## config.mk

```make
export PLATFORM = ihp-sg13g2
export DESIGN_NAME = gray_ptr_sync
export DESIGN_NICKNAME = d
export VERILOG_FILES = /design/src/rtl/gray_ptr_pkg.sv /design/src/rtl/sync_stage_chain.sv /design/src/rtl/gray_ptr_sync.sv
export SDC_FILE = /design/constraint.sdc
export NUM_CORES = 1
export LEC_CHECK = 0
export ABC_AREA = 1
export BUFFER_PORTS_ARGS = -buffer_cell sg13g2_buf_2
export CAP_MARGIN = 20
export CORE_MARGIN = 20
export CORE_UTILIZATION = 45
export CTS_CLUSTER_SIZE = 6
export DETAILED_ROUTE_END_ITERATION = 10
export PLACE_DENSITY_LB_ADDON = 0.15
export SYNTH_ARGS = -nofsm -noshare
export SYNTH_HDL_FRONTEND = slang
export SYNTH_HIERARCHICAL = 1
export SYNTH_SLANG_ARGS = --single-unit
```

## constraint.sdc

```tcl
create_clock -name clk -period 2.2 [get_ports clk]
set_input_delay 0.22 -clock clk [delete_from_list [all_inputs] [get_ports clk]]
set_output_delay 0.22 -clock clk [all_outputs]
set_load 0.02 [all_outputs]
```

## src/rtl/gray_ptr_pkg.sv

```systemverilog
// -----------------------------------------------------------------------------
// gray_ptr_pkg
// Shared definitions for the async FIFO pointer path.
//   MIN_STAGES  : shallowest synchroniser chain that is accepted
//   PTR_MAX_W   : widest pointer the conversion helpers handle
//   gray2bin()  : Gray -> binary conversion, operands zero-extended to PTR_MAX_W
//   bin2gray()  : binary -> Gray conversion, also used by the FIFO pointer logic
// Callers cast their WIDTH-bit pointer to PTR_MAX_W bits on the way in and
// truncate the result back to WIDTH on the way out. The zero upper bits do
// not change the result, so one function serves every pointer width.
// -----------------------------------------------------------------------------
package gray_ptr_pkg;

    localparam int MIN_STAGES = 2;
    localparam int PTR_MAX_W  = 32;

    typedef logic [PTR_MAX_W-1:0] ptr_word_t;

    // Binary bit i is the XOR of all Gray bits from the MSB down to i.
    function automatic ptr_word_t gray2bin(input ptr_word_t gray);
        ptr_word_t bin;
        bin[PTR_MAX_W-1] = gray[PTR_MAX_W-1];
        for (int i = PTR_MAX_W - 2; i >= 0; i--) begin
            bin[i] = bin[i+1] ^ gray[i];
        end
        return bin;
    endfunction

    function automatic ptr_word_t bin2gray(input ptr_word_t bin);
        return bin ^ (bin >> 1);
    endfunction

endpackage

```

## src/rtl/sync_stage_chain.sv

```systemverilog
// -----------------------------------------------------------------------------
// sync_stage_chain
// Plain flop chain that brings a WIDTH-bit bus into the clk domain.
// Nothing sits between the stages, so each stage has a full period to
// resolve metastability.
// Ports:
//   clk     destination clock
//   resetn  synchronous active-low reset, clears every stage
//   d_in    asynchronous input bus (expected to be Gray coded)
//   d_out   last stage, STAGES cycles behind d_in
// -----------------------------------------------------------------------------
module sync_stage_chain
    import gray_ptr_pkg::*;
#(
    parameter int WIDTH  = 4,
    parameter int STAGES = 2
) (
    input  logic             clk,
    input  logic             resetn,
    input  logic [WIDTH-1:0] d_in,
    output logic [WIDTH-1:0] d_out
);

    generate
        if (STAGES < MIN_STAGES) begin : g_bad_stages
            $error("sync_stage_chain: STAGES must be at least %0d", MIN_STAGES);
        end
    endgenerate

    logic [WIDTH-1:0] stage_reg [STAGES];

    always_ff @(posedge clk) begin
        if (!resetn) begin
            for (int k = 0; k < STAGES; k++) begin
                stage_reg[k] <= '0;
            end
        end else begin
            stage_reg[0] <= d_in;
            for (int k = 1; k < STAGES; k++) begin
                stage_reg[k] <= stage_reg[k-1];
            end
        end
    end

    assign d_out = stage_reg[STAGES-1];

endmodule

```

## src/rtl/gray_ptr_sync.sv

```systemverilog
// -----------------------------------------------------------------------------
// gray_ptr_sync
// Multi-channel Gray pointer synchroniser for the async FIFO. Each channel
// passes through its own flop chain. The channel is then decoded to binary,
// and its per-cycle advance is measured. Any advance larger than MAX_STEP is
// flagged as a fault.
// Ports:
//   clk         destination-domain clock
//   resetn      synchronous active-low reset
//   gray_in     CHANNELS x WIDTH Gray pointers, channel c at [c*WIDTH +: WIDTH]
//   err_clr     per-channel clear of err_sticky
//   gray_out    synchronised Gray pointers (last chain stage)
//   bin_out     registered binary decode of gray_out
//   delta       registered (new bin - previous bin) mod 2^WIDTH
//   adv         one-cycle pulse when bin_out changed
//   step_err    one-cycle pulse when delta exceeded MAX_STEP
//   err_sticky  step_err held until err_clr
//   primed      high once the chain and decode stage have flushed after reset
// WIDTH is limited to PTR_MAX_W bits by the shared conversion helpers.
// -----------------------------------------------------------------------------
module gray_ptr_sync
    import gray_ptr_pkg::*;
#(
    parameter int WIDTH    = 4,
    parameter int STAGES   = 2,
    parameter int CHANNELS = 1,
    parameter int MAX_STEP = 1
) (
    input  logic                      clk,
    input  logic                      resetn,
    input  logic [CHANNELS*WIDTH-1:0] gray_in,
    input  logic [CHANNELS-1:0]       err_clr,
    output logic [CHANNELS*WIDTH-1:0] gray_out,
    output logic [CHANNELS*WIDTH-1:0] bin_out,
    output logic [CHANNELS*WIDTH-1:0] delta,
    output logic [CHANNELS-1:0]       adv,
    output logic [CHANNELS-1:0]       step_err,
    output logic [CHANNELS-1:0]       err_sticky,
    output logic                      primed
);

    generate
        if (STAGES < MIN_STAGES) begin : g_bad_stages
            $error("gray_ptr_sync: STAGES must be at least %0d", MIN_STAGES);
        end
        if (WIDTH < 2 || WIDTH > PTR_MAX_W) begin : g_bad_width
            $error("gray_ptr_sync: WIDTH must be in 2..%0d", PTR_MAX_W);
        end
        if (CHANNELS < 1) begin : g_bad_channels
            $error("gray_ptr_sync: CHANNELS must be at least 1");
        end
        if (MAX_STEP < 1 || MAX_STEP > (2 ** WIDTH) - 1) begin : g_bad_step
            $error("gray_ptr_sync: MAX_STEP must be in 1..2^WIDTH-1");
        end
    endgenerate

    localparam logic [WIDTH-1:0] MAX_STEP_W = WIDTH'(MAX_STEP);

    // ------------------------------------------------------------------
    // Priming. After reset is released, the chain holds STAGES stale
    // zeros and bin_out holds one more. Once STAGES+1 edges have passed,
    // bin_out reflects the live source pointer. Only then is a difference
    // between consecutive values meaningful. Until that point, a nonzero
    // source pointer at reset release would look like a huge jump from
    // zero.
    // ------------------------------------------------------------------
    localparam int PRIME_W = $clog2(STAGES + 2);
    localparam logic [PRIME_W-1:0] PRIME_LAST = PRIME_W'(STAGES);

    logic [PRIME_W-1:0] prime_cnt_reg;
    logic               primed_reg;

    always_ff @(posedge clk) begin
        if (!resetn) begin
            prime_cnt_reg <= '0;
            primed_reg    <= 1'b0;
        end else if (!primed_reg) begin
            if (prime_cnt_reg == PRIME_LAST) begin
                primed_reg <= 1'b1;
            end else begin
                prime_cnt_reg <= prime_cnt_reg + 1'b1;
            end
        end
    end

    assign primed = primed_reg;

    // ------------------------------------------------------------------
    // Per-channel synchroniser, decode, delta and error tracking.
    // ------------------------------------------------------------------
    generate
        for (genvar gi = 0; gi < CHANNELS; gi++) begin : g_chan
            logic [WIDTH-1:0] gray_sync;
            logic [WIDTH-1:0] bin_next;
            logic [WIDTH-1:0] delta_next;
            logic             step_err_next;

            logic [WIDTH-1:0] bin_reg;
            logic [WIDTH-1:0] delta_reg;
            logic             adv_reg;
            logic             step_err_reg;
            logic             sticky_reg;

            sync_stage_chain #(
                .WIDTH  (WIDTH),
                .STAGES (STAGES)
            ) u_chain (
                .clk    (clk),
                .resetn (resetn),
                .d_in   (gray_in[gi*WIDTH +: WIDTH]),
                .d_out  (gray_sync)
            );

            // The modular subtraction makes a wrap from all-ones to zero
            // read as a step of 1. Backward motion reads as a large
            // forward step and is therefore flagged.
            always_comb begin
                bin_next      = WIDTH'(gray2bin(PTR_MAX_W'(gray_sync)));
                delta_next    = bin_next - bin_reg;
                step_err_next = primed_reg && (delta_next > MAX_STEP_W);
            end

            always_ff @(posedge clk) begin
                if (!resetn) begin
                    bin_reg      <= '0;
                    delta_reg    <= '0;
                    adv_reg      <= 1'b0;
                    step_err_reg <= 1'b0;
                    sticky_reg   <= 1'b0;
                end else begin
                    // bin_out keeps tracking while unprimed so that it is
                    // already settled when delta checking starts.
                    bin_reg <= bin_next;
                    if (primed_reg) begin
                        delta_reg    <= delta_next;
                        adv_reg      <= (delta_next != '0);
                        step_err_reg <= step_err_next;
                    end else begin
                        delta_reg    <= '0;
                        adv_reg      <= 1'b0;
                        step_err_reg <= 1'b0;
                    end
                    // A new error in the same cycle as a clear must not be lost.
                    sticky_reg <= step_err_next | (sticky_reg & ~err_clr[gi]);
                end
            end

            assign gray_out[gi*WIDTH +: WIDTH] = gray_sync;
            assign bin_out[gi*WIDTH +: WIDTH]  = bin_reg;
            assign delta[gi*WIDTH +: WIDTH]    = delta_reg;
            assign adv[gi]                     = adv_reg;
            assign step_err[gi]                = step_err_reg;
            assign err_sticky[gi]              = sticky_reg;
        end
    endgenerate

endmodule

```

==> flow_summary.html, run 1 <==
<table>
<tr><th>Metric</th><th>Value</th></tr>
<tr><th colspan="2">Drt</th></tr>
<tr><td>Routed vias</td><td>634</td></tr>
<tr><td>Overall routed net length</td><td>2580 µm</td></tr>
<tr><td>Initial drt markers</td><td>40</td></tr>
<tr><td>Count of TritonRoute iterations in the first routing pass</td><td>4</td></tr>
<tr><td>Avg Vias per Cell</td><td>4.26</td></tr>
<tr><td>Number of design rule violations left after detail routing</td><td>0</td></tr>
<tr><td>Final ANT Viol Nets</td><td>0</td></tr>
<tr><td>Wire per inst</td><td>17.3 µm</td></tr>
<tr><th colspan="2">Worst setup path</th></tr>
<tr><td>Buffers plus inverters on the worst setup path</td><td>1</td></tr>
<tr><td>Highest net fanout along the worst path</td><td>5</td></tr>
<tr><td>Kind of end point of the critical path</td><td>flop</td></tr>
<tr><td>R2R cell count</td><td>12</td></tr>
<tr><td>Data required time of the worst path</td><td>2280 ps</td></tr>
<tr><td>Max stage delay on crit path</td><td>260 ps</td></tr>
<tr><td>Most common cell type on the critical path</td><td>sg13g2_nand2_2</td></tr>
<tr><td>Critical Path Sink</td><td>adv$_SDFF_PN0_</td></tr>
<tr><td>FF-to-FF setup slack</td><td>900 ps</td></tr>
<tr><td>Origin of the critical flop-to-flop path</td><td>g_chan[0].u_chain/stage_reg[0][7]$_SDFF_PN0_</td></tr>
<tr><td>Kind of launch point of the worst setup path</td><td>flop</td></tr>
<tr><td>Arrival time at the worst endpoint</td><td>1380 ps</td></tr>
<tr><td>Critical-path top delay cell</td><td>sg13g2_dfrbpq_1</td></tr>
<tr><td>Cells traversed along the worst timing path</td><td>inv_2, nand2_2, nand3_1, nand3_1, nand3_1, nand2_2, nand2_2, nand2_2, nand2_2, nand2_2, nand3_1, nand3_1</td></tr>
<tr><td>Destination of the worst register-to-register timing path</td><td>adv$_SDFF_PN0_</td></tr>
<tr><td>Stages on worst setup path</td><td>12</td></tr>
<tr><td>Critical path class</td><td>reg2reg</td></tr>
<tr><td>Worst setup path startpoint</td><td>g_chan[0].u_chain/stage_reg[0][7]$_SDFF_PN0_</td></tr>
<tr><td>Crit-path leading delay family</td><td>simple AND/OR/NAND/NOR gates</td></tr>
<tr><th colspan="2">Global routing</th></tr>
<tr><td>Maximum number of pins on one net before global-route repair</td><td>8</td></tr>
<tr><td>Total global-route track usage</td><td>3.92%</td></tr>
<tr><td>Number of global-route vias before repair</td><td>652</td></tr>
<tr><td>Overall overflow remaining after global route</td><td>0</td></tr>
<tr><td>Wire length of the first global-routing pass</td><td>4140 µm</td></tr>
<tr><td>Antenna violations before repair</td><td>0</td></tr>
<tr><th colspan="2">Placement</th></tr>
<tr><td>Post-detailed-placement half-perimeter wirelength</td><td>2070 µm</td></tr>
<tr><td>Port-buffer cells</td><td>22</td></tr>
<tr><td>Final estimated routing congestion in global placement</td><td>0.478</td></tr>
<tr><td>Dpl ws</td><td>887 ps</td></tr>
<tr><th colspan="2">Floorplanning</th></tr>
<tr><td>Initial standard-cell utilization of the core</td><td>50.0%</td></tr>
<tr><td>Row count</td><td>15</td></tr>
<tr><td>Die width</td><td>103 µm</td></tr>
<tr><td>Area of the core region</td><td>3540 µm²</td></tr>
<tr><td>Top Ports</td><td>23</td></tr>
<tr><td>Die Ht</td><td>103 µm</td></tr>
<tr><td>Area of the die</td><td>10,500 µm²</td></tr>
<tr><td>Tapcells</td><td>0</td></tr>
<tr><th colspan="2">Clocking</th></tr>
<tr><td>Number of buffers added to fix hold violations after cts</td><td>0</td></tr>
<tr><td>Clock tree from TritonCTS</td><td>done</td></tr>
<tr><td>Number of buffers created by CTS</td><td>5</td></tr>
<tr><td>Post-cts gate resize count</td><td>0</td></tr>
<tr><td>Number of H-tree levels</td><td>2</td></tr>
<tr><td>Buffer count from post-CTS setup fixing</td><td>0</td></tr>
<tr><td>Clock root buffer</td><td>sg13g2_buf_2</td></tr>
<tr><td>Clk pin slew, worst setup/hold paths</td><td>70 ps</td></tr>
<tr><td>Clock sinks</td><td>22</td></tr>
<tr><td>Insertion delay to the later sink of the worst-skew pair</td><td>200 ps</td></tr>
<tr><td>Clock tree buffer depth</td><td>2</td></tr>
<tr><th colspan="2">Timing</th></tr>
<tr><td>Final setup violating endpoints</td><td>0</td></tr>
<tr><td>Post-route worst setup slack</td><td>898 ps</td></tr>
<tr><td>Clock Skews</td><td>10.5 ps</td></tr>
<tr><td>Final worst path period need</td><td>1300 ps</td></tr>
<tr><td>Relative max-transition margin</td><td>94.0%</td></tr>
<tr><td>Tightest hold margin</td><td>155 ps</td></tr>
<tr><td>Max-fanout violation count</td><td>0</td></tr>
<tr><td>Setup repair after global routing missed its margin</td><td>false</td></tr>
<tr><td>Measured slew at the worst slew-check pin</td><td>149 ps</td></tr>
<tr><td>Final count of pins violating max slew</td><td>0</td></tr>
<tr><td>Sum of negative setup slack</td><td>0 ps</td></tr>
<tr><td>Fmax</td><td>768 MHz</td></tr>
<tr><td>Fraction of the cycle the final worst path needs</td><td>59.2%</td></tr>
<tr><td>Final hold violation count</td><td>0</td></tr>
<tr><th colspan="2">Power</th></tr>
<tr><td>Leak pwr</td><td>94.0 nW</td></tr>
<tr><td>Ratio of total power to cell area</td><td>384 nW/µm²</td></tr>
<tr><td>Peak supply drop</td><td>2970 µV</td></tr>
<tr><th colspan="2">Yosys</th></tr>
<tr><td>Netlist cell types</td><td>23</td></tr>
<tr><td>Top area cells in the synthesized netlist</td><td>sg13g2_dfrbpq_1, sg13g2_nand2_2, sg13g2_inv_1, sg13g2_nand2_1, sg13g2_nand3_1</td></tr>
<tr><td>Netlist Area Pre-Place</td><td>1770 µm²</td></tr>
<tr><td>Number of instances in the synthesized netlist</td><td>103</td></tr>
<tr><td>Yosys warnings</td><td>4</td></tr>
<tr><td>Sequential area share after synthesis</td><td>60.9%</td></tr>
<tr><td>Most frequently used cell type in the post-synthesis netlist</td><td>sg13g2_dfrbpq_1</td></tr>
<tr><td>Cell taking the most area after synthesis</td><td>sg13g2_dfrbpq_1</td></tr>
<tr><td>Number of synthesized register bits</td><td>22</td></tr>
<tr><td>Cell types with the highest counts after synthesis</td><td>sg13g2_dfrbpq_1, sg13g2_inv_1, sg13g2_nand2_1, sg13g2_nand2_2, sg13g2_nand3_1</td></tr>
<tr><td>Main flop type after synthesis</td><td>sg13g2_dfrbpq_1</td></tr>
<tr><td>Area fraction of the dominant cell type after synthesis</td><td>60.9%</td></tr>
<tr><td>Avg Cell Area, Syn</td><td>17.2 µm²</td></tr>
<tr><th colspan="2">Min path</th></tr>
<tr><td>Tightest Hold Check Type</td><td>in2reg</td></tr>
<tr><th colspan="2">Finish</th></tr>
<tr><td>Max FFs per register</td><td>8</td></tr>
<tr><td>Fraction of the core area covered by cells at the end of the flow</td><td>60.7%</td></tr>
<tr><td>Share of cells above drive strength 1</td><td>29.5%</td></tr>
<tr><td>N_diodes</td><td>0</td></tr>
<tr><td>Post-layout nets</td><td>156</td></tr>
<tr><td>Count of filler cells inserted in the layout</td><td>202</td></tr>
<tr><td>Area grow syn2layout</td><td>21.4%</td></tr>
<tr><th colspan="2">Status</th></tr>
<tr><td>Outcome</td><td>finished, final reports clean</td></tr>
<tr><th colspan="2">Flow run</th></tr>
<tr><td>Max-cap viol count</td><td>0</td></tr>
</table>
worst min path at each step:
stage,start,to,depth (start not counted)
after floorplan,g_chan[0].u_chain/stage_reg[0][2]$_SDFF_PN0_,g_chan[0].u_chain/stage_reg[0][6]$_SDFF_PN0_,2
after detailed placement,g_chan[0].u_chain/stage_reg[0][2]$_SDFF_PN0_,g_chan[0].u_chain/stage_reg[0][6]$_SDFF_PN0_,2
after CTS,gray_in[2],g_chan[0].u_chain/stage_reg[0][2]$_SDFF_PN0_,3
after global routing,gray_in[1],g_chan[0].u_chain/stage_reg[0][1]$_SDFF_PN0_,3
final,gray_in[0],g_chan[0].u_chain/stage_reg[0][0]$_SDFF_PN0_,3
after global placement,g_chan[0].u_chain/stage_reg[0][2]$_SDFF_PN0_,g_chan[0].u_chain/stage_reg[0][6]$_SDFF_PN0_,2
logic make-up (layout without fill, tap and decap cells):
logic type      after synthesis  count (layout)  share of synthesized area [%]
compound gates                7               7                           3.90
simple gates                 44              44                           23.4
xor+xnor                      3               3                           2.46
flops                        22              22                           60.9
buf+inv                      25              51                           8.51
other cells                   2              22                          0.821
cells in the final DEF (no fill, tap or decap):
cell type        instances
sg13g2_nor3_2            1
sg13g2_nand2b_1          2
sg13g2_nand2b_2          1
sg13g2_xnor2_1           1
sg13g2_nand3_1           7
sg13g2_buf_1             1
sg13g2_o21ai_1           1
sg13g2_and2_2            1
sg13g2_nor2b_1           1
sg13g2_nand3b_1          2
sg13g2_nand2_1          13
sg13g2_a21oi_2           1
sg13g2_nor2_1            2
sg13g2_nor3_1            2
sg13g2_nand2_2          11
sg13g2_buf_2            27
sg13g2_inv_2             1
sg13g2_dfrbpq_1         22
sg13g2_and2_1            1
sg13g2_tiehi            22
sg13g2_a21oi_1           5
sg13g2_xor2_1            2
sg13g2_inv_4             1
sg13g2_inv_1            21
metal layers:
layer   vias up  wire length, µm  global-route usage [%]
Metal1      393                -                       -
Metal5        -                0                       0
Metal4        0               23                       0
Metal2      233             1550                    11.1
Metal3        8             1010                    5.35
worst register-to-register path, delay by kind of cell, from the launching register on:
kind          cells  stage delay, ps
simple gates     11             850
buf+inv           1              50
flops             1             260
where the power goes:
part	switching (W)	internal [W]
Combinational	0.0000598	0.0000398
Clock	0.0000844	0.0000482
Sequential	0.0000112	0.000581
Total	0.000155	0.000669
cell type report:
type	instances	area, µm²	area share, %
Clock buffer	5	45.4	2.11
Inverter	21	122	5.66
Timing Repair Buffer	23	207	9.63
Sequential cell	22	1080	50.2
Tie cell	22	160	7.43
Clock inverter	2	10.9	0.507
Multi-Input combinational cell	54	526	24.5
metrics by stage:
step / cells / total power [W] / instance area [µm²]
after floorplan: 123 / 0.000670 / 1910
after global placement: 142 / 0.000699 / 2090
after detailed placement: 142 / 0.000704 / 2090
after CTS: 149 / 0.000831 / 2150
after global routing: 149 / 0.000859 / 2150
final: 149 / 0.000824 / 2150
No activity file was read; power rests on OpenSTA's default activity.
==> inputs of run 2 (changes only) <==
--- a/config.mk
+++ b/config.mk
@@ -5,7 +5,7 @@
 export SDC_FILE = /design/constraint.sdc
 export NUM_CORES = 1
 export LEC_CHECK = 0
-export ABC_AREA = 1
+export ABC_AREA = 0
 export BUFFER_PORTS_ARGS = -buffer_cell sg13g2_buf_2
 export CAP_MARGIN = 20
 export CORE_MARGIN = 20
==> constraint.sdc (replaced) <==
create_clock -name clk -period 1.31 [get_ports clk]
set_input_delay 0.131 -clock clk [delete_from_list [all_inputs] [get_ports clk]]
set_output_delay 0.131 -clock clk [all_outputs]
set_load 0.02 [all_outputs]
==> run 2 against run 1 <==
  * Count of clock-buffer cells in the layout did not move
  * Via count rose by 16%
  * Synthesized cell count rose by 0.97%
  * Cell count rose by 2.0%
  * Worst setup slack got worse by 820 ps
  * Critical endpoint unchanged
  * Largest power group unchanged
==> flow_summary.html, run 2 <==
<table>
<tr><th>Metric</th><th>Value</th></tr>
<tr><th colspan="2">Worst setup path</th></tr>
<tr><td>Critical path class</td><td>reg2reg</td></tr>
<tr><td>Data required time of the worst path</td><td>1390 ps (-890 ps)</td></tr>
<tr><td>Highest net fanout along the worst path</td><td>6 (+1)</td></tr>
<tr><td>Kind of launch point of the worst setup path</td><td>flop</td></tr>
<tr><td>Arrival time at the worst endpoint</td><td>1310 ps (-70 ps)</td></tr>
<tr><td>R2R cell count</td><td>6 (-6)</td></tr>
<tr><td>Kind of end point of the critical path</td><td>flop</td></tr>
<tr><th colspan="2">Floorplanning</th></tr>
<tr><td>Die Ht</td><td>104 µm (+1.7%)</td></tr>
<tr><td>Row count</td><td>16 (+1)</td></tr>
<tr><td>Top Ports</td><td>23 (unchanged)</td></tr>
<tr><td>Area of the die</td><td>10,900 µm² (+3.5%)</td></tr>
<tr><td>Area of the core region</td><td>3860 µm² (+9.1%)</td></tr>
<tr><td>Initial standard-cell utilization of the core</td><td>48.4% (-1.6 points)</td></tr>
<tr><td>Tapcells</td><td>0 (unchanged)</td></tr>
<tr><td>Die width</td><td>104 µm (+1.7%)</td></tr>
<tr><th colspan="2">Finish</th></tr>
<tr><td>Count of filler cells inserted in the layout</td><td>218 (+7.9%)</td></tr>
<tr><td>Multi-input gate area</td><td>704 µm² (+34%)</td></tr>
<tr><td>Most common cell after layout, fill and taps aside</td><td>sg13g2_buf_2</td></tr>
<tr><td>Fraction of the core area covered by cells at the end of the flow</td><td>58.6% (-2.1 points)</td></tr>
<tr><td>Final std cells w/o fill</td><td>152 (+2.0%)</td></tr>
<tr><td>Most used cells in the layout excluding fill and tap cells</td><td>sg13g2_buf_2, sg13g2_tiehi, sg13g2_dfrbpq_1, sg13g2_and2_1, sg13g2_nand2b_1</td></tr>
<tr><td>N_diodes</td><td>0 (unchanged)</td></tr>
<tr><td>Sequential cell area</td><td>1080 µm² (+0.17%)</td></tr>
<tr><td>Post-layout nets</td><td>159 (+1.9%)</td></tr>
<tr><td>Max FFs per register</td><td>8 (unchanged)</td></tr>
<tr><td>Share of cells above drive strength 1</td><td>20.4% (-9.1 points)</td></tr>
<tr><td>Area grow syn2layout</td><td>21.0%</td></tr>
<tr><th colspan="2">Clocking</th></tr>
<tr><td>Number of H-tree levels</td><td>2 (unchanged)</td></tr>
<tr><td>Clock sinks</td><td>22 (unchanged)</td></tr>
<tr><td>Clk pin slew, worst setup/hold paths</td><td>60 ps (about the same)</td></tr>
<tr><td>Buffer count from post-CTS setup fixing</td><td>0 (unchanged)</td></tr>
<tr><td>Clock tree from TritonCTS</td><td>done</td></tr>
<tr><td>Clock tree buffer depth</td><td>2 (unchanged)</td></tr>
<tr><td>Insertion delay to the later sink of the worst-skew pair</td><td>190 ps (about the same)</td></tr>
<tr><td>Number of buffers created by CTS</td><td>5 (unchanged)</td></tr>
<tr><td>Clock root buffer</td><td>sg13g2_buf_2</td></tr>
<tr><th colspan="2">Drt</th></tr>
<tr><td>Overall routed net length</td><td>2860 µm (+11%)</td></tr>
<tr><td>Number of design rule violations left after detail routing</td><td>0 (unchanged)</td></tr>
<tr><td>Count of TritonRoute iterations in the first routing pass</td><td>3 (-1)</td></tr>
<tr><td>Avg Vias per Cell</td><td>4.84 (+14%)</td></tr>
<tr><td>Final ANT Viol Nets</td><td>0 (unchanged)</td></tr>
<tr><td>Routed vias</td><td>735 (+16%)</td></tr>
<tr><td>Wire per inst</td><td>18.8 µm (+8.9%)</td></tr>
<tr><td>Initial drt markers</td><td>41 (+2.5%)</td></tr>
<tr><th colspan="2">Placement</th></tr>
<tr><td>Final estimated routing congestion in global placement</td><td>0.491 (+2.8%)</td></tr>
<tr><td>Post-detailed-placement half-perimeter wirelength</td><td>2280 µm (+10%)</td></tr>
<tr><td>Placed Cells incl. Taps</td><td>145 (+2.1%)</td></tr>
<tr><td>Port-buffer cells</td><td>22 (unchanged)</td></tr>
<tr><th colspan="2">Timing</th></tr>
<tr><td>Final setup violating endpoints</td><td>0 (unchanged)</td></tr>
<tr><td>Clock Skews</td><td>3.40 ps (-7.14 ps)</td></tr>
<tr><td>Setup repair after global routing missed its margin</td><td>false</td></tr>
<tr><td>Max-fanout violation count</td><td>0 (unchanged)</td></tr>
<tr><td>Relative max-transition margin</td><td>92.5% (-1.6 points)</td></tr>
<tr><td>Sum of negative setup slack</td><td>0 ps (unchanged)</td></tr>
<tr><td>Final worst path period need</td><td>1230 ps (-72.3 ps)</td></tr>
<tr><td>Final count of pins violating max slew</td><td>0 (unchanged)</td></tr>
<tr><td>Fraction of the cycle the final worst path needs</td><td>93.9% (+35 points)</td></tr>
<tr><td>Fmax</td><td>813 MHz (+5.9%)</td></tr>
<tr><td>Final hold violation count</td><td>0 (unchanged)</td></tr>
<tr><td>Measured slew at the worst slew-check pin</td><td>189 ps (+39.4 ps)</td></tr>
<tr><th colspan="2">Yosys</th></tr>
<tr><td>Number of synthesized register bits</td><td>22 (unchanged)</td></tr>
<tr><td>Netlist cell types</td><td>25 (+8.7%)</td></tr>
<tr><td>Yosys warnings</td><td>4 (unchanged)</td></tr>
<tr><td>Area fraction of the dominant cell type after synthesis</td><td>57.6% (-3.3 points)</td></tr>
<tr><td>Number of instances in the synthesized netlist</td><td>104 (+0.97%)</td></tr>
<tr><td>Netlist Area Pre-Place</td><td>1870 µm² (+5.7%)</td></tr>
<tr><td>Main flop type after synthesis</td><td>sg13g2_dfrbpq_1</td></tr>
<tr><td>Top area cells in the synthesized netlist</td><td>sg13g2_dfrbpq_1, sg13g2_and2_1, sg13g2_nand2b_1, sg13g2_nor2b_1, sg13g2_xor2_1</td></tr>
<tr><td>Sequential area share after synthesis</td><td>57.6% (-3.3 points)</td></tr>
<tr><td>Avg Cell Area, Syn</td><td>18.0 µm² (+4.7%)</td></tr>
<tr><td>Cell taking the most area after synthesis</td><td>sg13g2_dfrbpq_1</td></tr>
<tr><td>Cell types with the highest counts after synthesis</td><td>sg13g2_dfrbpq_1, sg13g2_and2_1, sg13g2_nand2b_1, sg13g2_nor2b_1</td></tr>
<tr><td>Most frequently used cell type in the post-synthesis netlist</td><td>sg13g2_dfrbpq_1</td></tr>
<tr><th colspan="2">Global routing</th></tr>
<tr><td>Antenna violations before repair</td><td>0 (unchanged)</td></tr>
<tr><td>Metal4 Use GR</td><td>0% (unchanged)</td></tr>
<tr><td>Metal2 capacity usage during global routing</td><td>11.1% (+0.025 points)</td></tr>
<tr><td>Wire length of the first global-routing pass</td><td>4560 µm (+10%)</td></tr>
<tr><td>Overall overflow remaining after global route</td><td>0 (unchanged)</td></tr>
<tr><td>Busiest layer in global routing</td><td>Metal2</td></tr>
<tr><td>Number of global-route vias before repair</td><td>724 (+11%)</td></tr>
<tr><td>Routing usage on Metal3</td><td>5.66% (+0.31 points)</td></tr>
<tr><td>Maximum number of pins on one net before global-route repair</td><td>9 (+1)</td></tr>
<tr><td>Total global-route track usage</td><td>4.01% (+0.092 points)</td></tr>
<tr><th colspan="2">Power</th></tr>
<tr><td>Leak pwr</td><td>107 nW (+14%)</td></tr>
<tr><td>Ratio of total power to cell area</td><td>666 nW/µm² (+73%)</td></tr>
<tr><td>Peak supply drop</td><td>4320 µV (+45%)</td></tr>
<tr><th colspan="2">Flow run</th></tr>
<tr><td>Max-cap viol count</td><td>0 (unchanged)</td></tr>
<tr><th colspan="2">Min path</th></tr>
<tr><td>Hold Path Stages</td><td>2 (-1)</td></tr>
<tr><td>Tightest Hold Check Type</td><td>in2reg</td></tr>
<tr><th colspan="2">Status</th></tr>
<tr><td>Outcome</td><td>finished, final reports clean</td></tr>
</table>
==> run 2: final timing paths <==
kind,start,to,slack [ps]
min,gray_in[2],g_chan[0].u_chain/stage_reg[0][2]$_SDFF_PN0_,90
max,g_chan[0].u_chain/stage_reg[0][4]$_SDFF_PN0_,adv$_SDFF_PN0_,80
max reg2reg,g_chan[0].u_chain/stage_reg[0][4]$_SDFF_PN0_,adv$_SDFF_PN0_,80
min reg2reg,g_chan[0].u_chain/stage_reg[0][2]$_SDFF_PN0_,g_chan[0].u_chain/stage_reg[0][6]$_SDFF_PN0_,260
==> run 2: layout make-up <==
cell class | instances | share of cell area, %
Sequential cell | 22 | 47.7
Multi-Input combinational cell | 69 | 31.1
Timing Repair Buffer | 28 | 10.7
Tie cell | 22 | 7.05
Clock buffer | 5 | 2.00
Inverter | 4 | 0.962
Clock inverter | 2 | 0.481
==> run 2: cells by family (layout without fill, tap and decap cells) <==
group | count (synthesis) | count (layout) | share of synthesized area, %
other | 2 | 22 | 0.776
DFF | 22 | 22 | 57.6
muxes | 1 | 1 | 1.07
and+or+nand+nor | 46 | 46 | 22.4
xor gates and xnor gates | 8 | 8 | 6.21
AOI/OAI and AO/OA | 14 | 14 | 7.66
buffers and inverters | 11 | 39 | 4.27
==> run 2: metrics by stage <==
step	setup WS, ps	hold WS [ps]	area (µm²)	total power, W
detailed placement	46.0	249	2200	0.00131
global placement	70.9	246	2200	0.00130
CTS	27.6	69.1	2260	0.00152
global route	5.24	54.2	2260	0.00157
finish	80.2	85.0	2260	0.00151
floorplan	21.3	218	2020	0.00123
==> run 2: what timing repair did <==
item | in CTS | in global routing
hold buffers | 0 | 0
setup endpoints to repair | 0 | 2
resized for setup | 0 | 2
==> run 2: where the power goes <==
group / switching [W] / internal (W) / total, W
logic: 0.000122 / 0.000116 / 0.000238
registers: 0.0000401 / 0.00101 / 0.00105
clock network: 0.000135 / 0.0000808 / 0.000216
==> run 2: per-layer routing <==
layer   vias up  wire (µm)  share of wire, %
Metal1      421          -                 -
Metal5        -          0                 0
Metal3       13       1180                41
Metal4        0         55               1.9
Metal2      301       1630                57
==> run 2: worst max-delay path: stages, from the launching register on <==
cell             delay, ps
sg13g2_dfrbpq_1        240
sg13g2_nand2b_1        150
sg13g2_a21oi_2         110
sg13g2_nand3b_1        100
sg13g2_and4_2          190
sg13g2_mux2_2          200
sg13g2_or3_1           140
==> inputs of run 3 (changes only) <==
--- a/config.mk
+++ b/config.mk
@@ -13,6 +13,7 @@
 export CTS_CLUSTER_SIZE = 6
 export DETAILED_ROUTE_END_ITERATION = 10
 export PLACE_DENSITY_LB_ADDON = 0.15
+export SETUP_SLACK_MARGIN = 0.15
 export SYNTH_ARGS = -nofsm -noshare
 export SYNTH_HDL_FRONTEND = slang
 export SYNTH_HIERARCHICAL = 1
==> run 3 against run 2 <==
  * Sequential power hardly changed
  * Hold slack got worse by 6.3 ps
  * Clock skew up 7.4 ps
==> flow_summary.html, run 3 (synthesized netlist as in run 2, its figures left out) <==
<table>
<tr><th>Metric</th><th>Value</th></tr>
<tr><th colspan="2">Clocking</th></tr>
<tr><td>Clk pin slew, worst setup/hold paths</td><td>70 ps (about the same)</td></tr>
<tr><td>Number of buffers created by CTS</td><td>5 (unchanged)</td></tr>
<tr><td>Clock tree buffer depth</td><td>2 (unchanged)</td></tr>
<tr><td>Clock tree from TritonCTS</td><td>done</td></tr>
<tr><td>Number of H-tree levels</td><td>2 (unchanged)</td></tr>
<tr><td>Clock root buffer</td><td>sg13g2_buf_2</td></tr>
<tr><td>Insertion delay to the later sink of the worst-skew pair</td><td>200 ps (about the same)</td></tr>
<tr><td>Clock sinks</td><td>22 (unchanged)</td></tr>
<tr><td>Number of buffers added to fix hold violations after cts</td><td>0 (unchanged)</td></tr>
<tr><th colspan="2">Power</th></tr>
<tr><td>Post-layout total power</td><td>0.00155 W (+2.7%)</td></tr>
<tr><td>Clock network fraction of design power</td><td>14.3% (about the same)</td></tr>
<tr><td>Ratio of total power to cell area</td><td>638 nW/µm² (-4.2%)</td></tr>
<tr><td>Power Internal</td><td>0.00123 W (+1.6%)</td></tr>
<tr><td>Part of the total power dissipated in combinational logic</td><td>17.5% (+1.7 points)</td></tr>
<tr><td>Part of the power in registers</td><td>68.2% (-1.7 points)</td></tr>
<tr><td>Leak pwr</td><td>103 nW (-4.0%)</td></tr>
<tr><td>Peak supply drop</td><td>4110 µV (-4.7%)</td></tr>
<tr><td>Switching power</td><td>0.000319 W (+7.2%)</td></tr>
<tr><td>Proportion of total power due to net switching</td><td>20.6% (+0.87 points)</td></tr>
<tr><th colspan="2">Worst setup path</th></tr>
<tr><td>Arrival time at the worst endpoint</td><td>1280 ps (-30 ps)</td></tr>
<tr><td>Kind of end point of the critical path</td><td>flop</td></tr>
<tr><td>Kind of launch point of the worst setup path</td><td>flop</td></tr>
<tr><td>Data required time of the worst path</td><td>1390 ps (about the same)</td></tr>
<tr><td>Highest net fanout along the worst path</td><td>4 (-2)</td></tr>
<tr><td>Critical path class</td><td>reg2reg</td></tr>
<tr><th colspan="2">Timing</th></tr>
<tr><td>Final setup violating endpoints</td><td>0 (unchanged)</td></tr>
<tr><td>Final worst path period need</td><td>1190 ps (-37.1 ps)</td></tr>
<tr><td>Fmax</td><td>838 MHz (+3.1%)</td></tr>
<tr><td>Clock Skews</td><td>10.8 ps (+7.44 ps)</td></tr>
<tr><td>Sum of negative setup slack</td><td>0 ps (unchanged)</td></tr>
<tr><td>Fraction of the cycle the final worst path needs</td><td>91.0% (-2.8 points)</td></tr>
<tr><td>Final hold violation count</td><td>0 (unchanged)</td></tr>
<tr><td>Setup repair after global routing missed its margin</td><td>true</td></tr>
<tr><td>Max-fanout violation count</td><td>0 (unchanged)</td></tr>
<tr><td>Post-route worst setup slack</td><td>117 ps (+37.1 ps)</td></tr>
<tr><td>Measured slew at the worst slew-check pin</td><td>161 ps (-27.8 ps)</td></tr>
<tr><td>Relative max-transition margin</td><td>93.6% (+1.1 points)</td></tr>
<tr><td>Final count of pins violating max slew</td><td>0 (unchanged)</td></tr>
<tr><th colspan="2">Floorplanning</th></tr>
<tr><td>Row count</td><td>16 (unchanged)</td></tr>
<tr><td>Die width</td><td>104 µm (unchanged)</td></tr>
<tr><td>Tapcells</td><td>0 (unchanged)</td></tr>
<tr><td>Area of the die</td><td>10,900 µm² (unchanged)</td></tr>
<tr><td>Area of the core region</td><td>3860 µm² (unchanged)</td></tr>
<tr><td>Initial standard-cell utilization of the core</td><td>48.4% (unchanged)</td></tr>
<tr><td>Top Ports</td><td>23 (unchanged)</td></tr>
<tr><td>Die Ht</td><td>104 µm (unchanged)</td></tr>
<tr><th colspan="2">Drt</th></tr>
<tr><td>Wire per inst</td><td>19.6 µm (+4.2%)</td></tr>
<tr><td>Initial drt markers</td><td>77 (+88%)</td></tr>
<tr><td>Number of design rule violations left after detail routing</td><td>0 (unchanged)</td></tr>
<tr><td>Overall routed net length</td><td>3260 µm (+14%)</td></tr>
<tr><td>Final ANT Viol Nets</td><td>0 (unchanged)</td></tr>
<tr><td>Avg Vias per Cell</td><td>5.10 (+5.4%)</td></tr>
<tr><td>Count of TritonRoute iterations in the first routing pass</td><td>4 (+1)</td></tr>
<tr><td>Routed vias</td><td>846 (+15%)</td></tr>
<tr><th colspan="2">Global routing</th></tr>
<tr><td>Overall overflow remaining after global route</td><td>0 (unchanged)</td></tr>
<tr><td>Metal2 capacity usage during global routing</td><td>12.2% (+1.1 points)</td></tr>
<tr><td>Number of global-route vias before repair</td><td>777 (+7.3%)</td></tr>
<tr><td>Routing usage on Metal3</td><td>5.86% (+0.20 points)</td></tr>
<tr><td>Antenna violations before repair</td><td>0 (unchanged)</td></tr>
<tr><td>Wire length of the first global-routing pass</td><td>4950 µm (+8.4%)</td></tr>
<tr><td>Busiest layer in global routing</td><td>Metal2</td></tr>
<tr><td>Maximum number of pins on one net before global-route repair</td><td>9 (unchanged)</td></tr>
<tr><td>Total global-route track usage</td><td>4.31% (+0.30 points)</td></tr>
<tr><td>Metal4 Use GR</td><td>0.0453% (+0.045 points)</td></tr>
<tr><th colspan="2">Finish</th></tr>
<tr><td>Most used cells in the layout excluding fill and tap cells</td><td>sg13g2_buf_2, sg13g2_tiehi, sg13g2_dfrbpq_1, sg13g2_buf_1, sg13g2_and2_1</td></tr>
<tr><td>N_diodes</td><td>0 (unchanged)</td></tr>
<tr><td>Final std cells w/o fill</td><td>166 (+9.2%)</td></tr>
<tr><td>Multi-input gate area</td><td>746 µm² (+5.9%)</td></tr>
<tr><td>Post-layout nets</td><td>173 (+8.8%)</td></tr>
<tr><td>Sequential cell area</td><td>1090 µm² (+0.84%)</td></tr>
<tr><td>Count of filler cells inserted in the layout</td><td>201 (-7.8%)</td></tr>
<tr><td>Area grow syn2layout</td><td>29.8%</td></tr>
<tr><td>Max FFs per register</td><td>8 (unchanged)</td></tr>
<tr><td>Most common cell after layout, fill and taps aside</td><td>sg13g2_buf_2</td></tr>
<tr><td>Post-route cell area</td><td>2430 µm² (+7.2%)</td></tr>
<tr><td>Share of cells above drive strength 1</td><td>31.3% (+11 points)</td></tr>
<tr><th colspan="2">Status</th></tr>
<tr><td>Outcome</td><td>finished, final reports clean</td></tr>
<tr><th colspan="2">Placement</th></tr>
<tr><td>Placed Cells incl. Taps</td><td>144 (-0.69%)</td></tr>
<tr><td>Final estimated routing congestion in global placement</td><td>0.494 (+0.71%)</td></tr>
<tr><td>Post-detailed-placement half-perimeter wirelength</td><td>2280 µm (about the same)</td></tr>
<tr><td>Dpl ws</td><td>8.51 ps (-37.5 ps)</td></tr>
<tr><td>Dpl cell area</td><td>2190 µm² (-0.33%)</td></tr>
<tr><td>Port-buffer cells</td><td>22 (unchanged)</td></tr>
<tr><th colspan="2">Min path</th></tr>
<tr><td>Tightest Hold Check Type</td><td>in2reg</td></tr>
<tr><th colspan="2">Flow run</th></tr>
<tr><td>Max-cap viol count</td><td>0 (unchanged)</td></tr>
</table>
run 3: routing by layer:
metal / wire length [µm] / part of all wire [%]
Metal2: 1870 / 57
Metal3: 1290 / 40
Metal4: 100 / 3.1
Metal5: 0 / 0
run 3: worst paths after layout:
kind | startpoint | end | slack, ps | cells past startpoint
min | gray_in[1] | g_chan[0].u_chain/stage_reg[0][1]$_SDFF_PN0_ | 80 | 2
max reg2reg | g_chan[0].u_chain/stage_reg[0][4]$_SDFF_PN0_ | adv$_SDFF_PN0_ | 120 | 7
min reg2reg | g_chan[0].u_chain/stage_reg[0][3]$_SDFF_PN0_ | g_chan[0].u_chain/stage_reg[0][7]$_SDFF_PN0_ | 260 | 1
max | g_chan[0].u_chain/stage_reg[0][4]$_SDFF_PN0_ | adv$_SDFF_PN0_ | 120 | 7
run 3: final cells by class:
cell class              instances  share of cell area [%]
repair buffers                 42                    14.6
clock buffers                   5                    1.87
clock inverters                 2                   0.448
tie cells                      22                    6.58
multi-input cells              69                    30.7
flip-flops and latches         22                    44.8
inverters                       4                   0.972
run 3: per-stage QoR:
step / utilization (%) / hold slack [ps]
final: 62.9 / 78.7
after global routing: 62.9 / 47.9
after CTS: 61.4 / 67.9
after detailed placement: 56.8 / 250
after global placement: 56.8 / 250
after floorplan: - / 218
run 3: worst max-delay path: stages, from the launching register on:
cell and delay (ps):
sg13g2_dfrbpq_2 210, sg13g2_buf_1 90, sg13g2_nor2b_2 130, sg13g2_a22oi_1 70, sg13g2_nand3b_1 60, sg13g2_and4_2 180, sg13g2_mux2_2 200, sg13g2_or3_1 140
run 3: repair_timing:
| item | CTS | global route |
|---|---|---|
| pin swaps | 6 | 5 |
| gates resized for setup | 14 | 7 |
| hold endpoints to repair | 0 | 0 |
| gates cloned | 0 | 0 |
| setup buffers | 11 | 4 |
| setup endpoints to repair | 4 | 3 |
run 3: power by group through the flow:
stage / clock [W] / combinational, W / sequential, W
after CTS: 0.000233 / 0.000262 / 0.00105
after global placement: 0 / 0.000232 / 0.00106
final: 0.000222 / 0.000270 / 0.00106
after global routing: 0.000261 / 0.000297 / 0.00106
after floorplan: 0 / 0.000155 / 0.00108
after detailed placement: 0 / 0.000240 / 0.00107
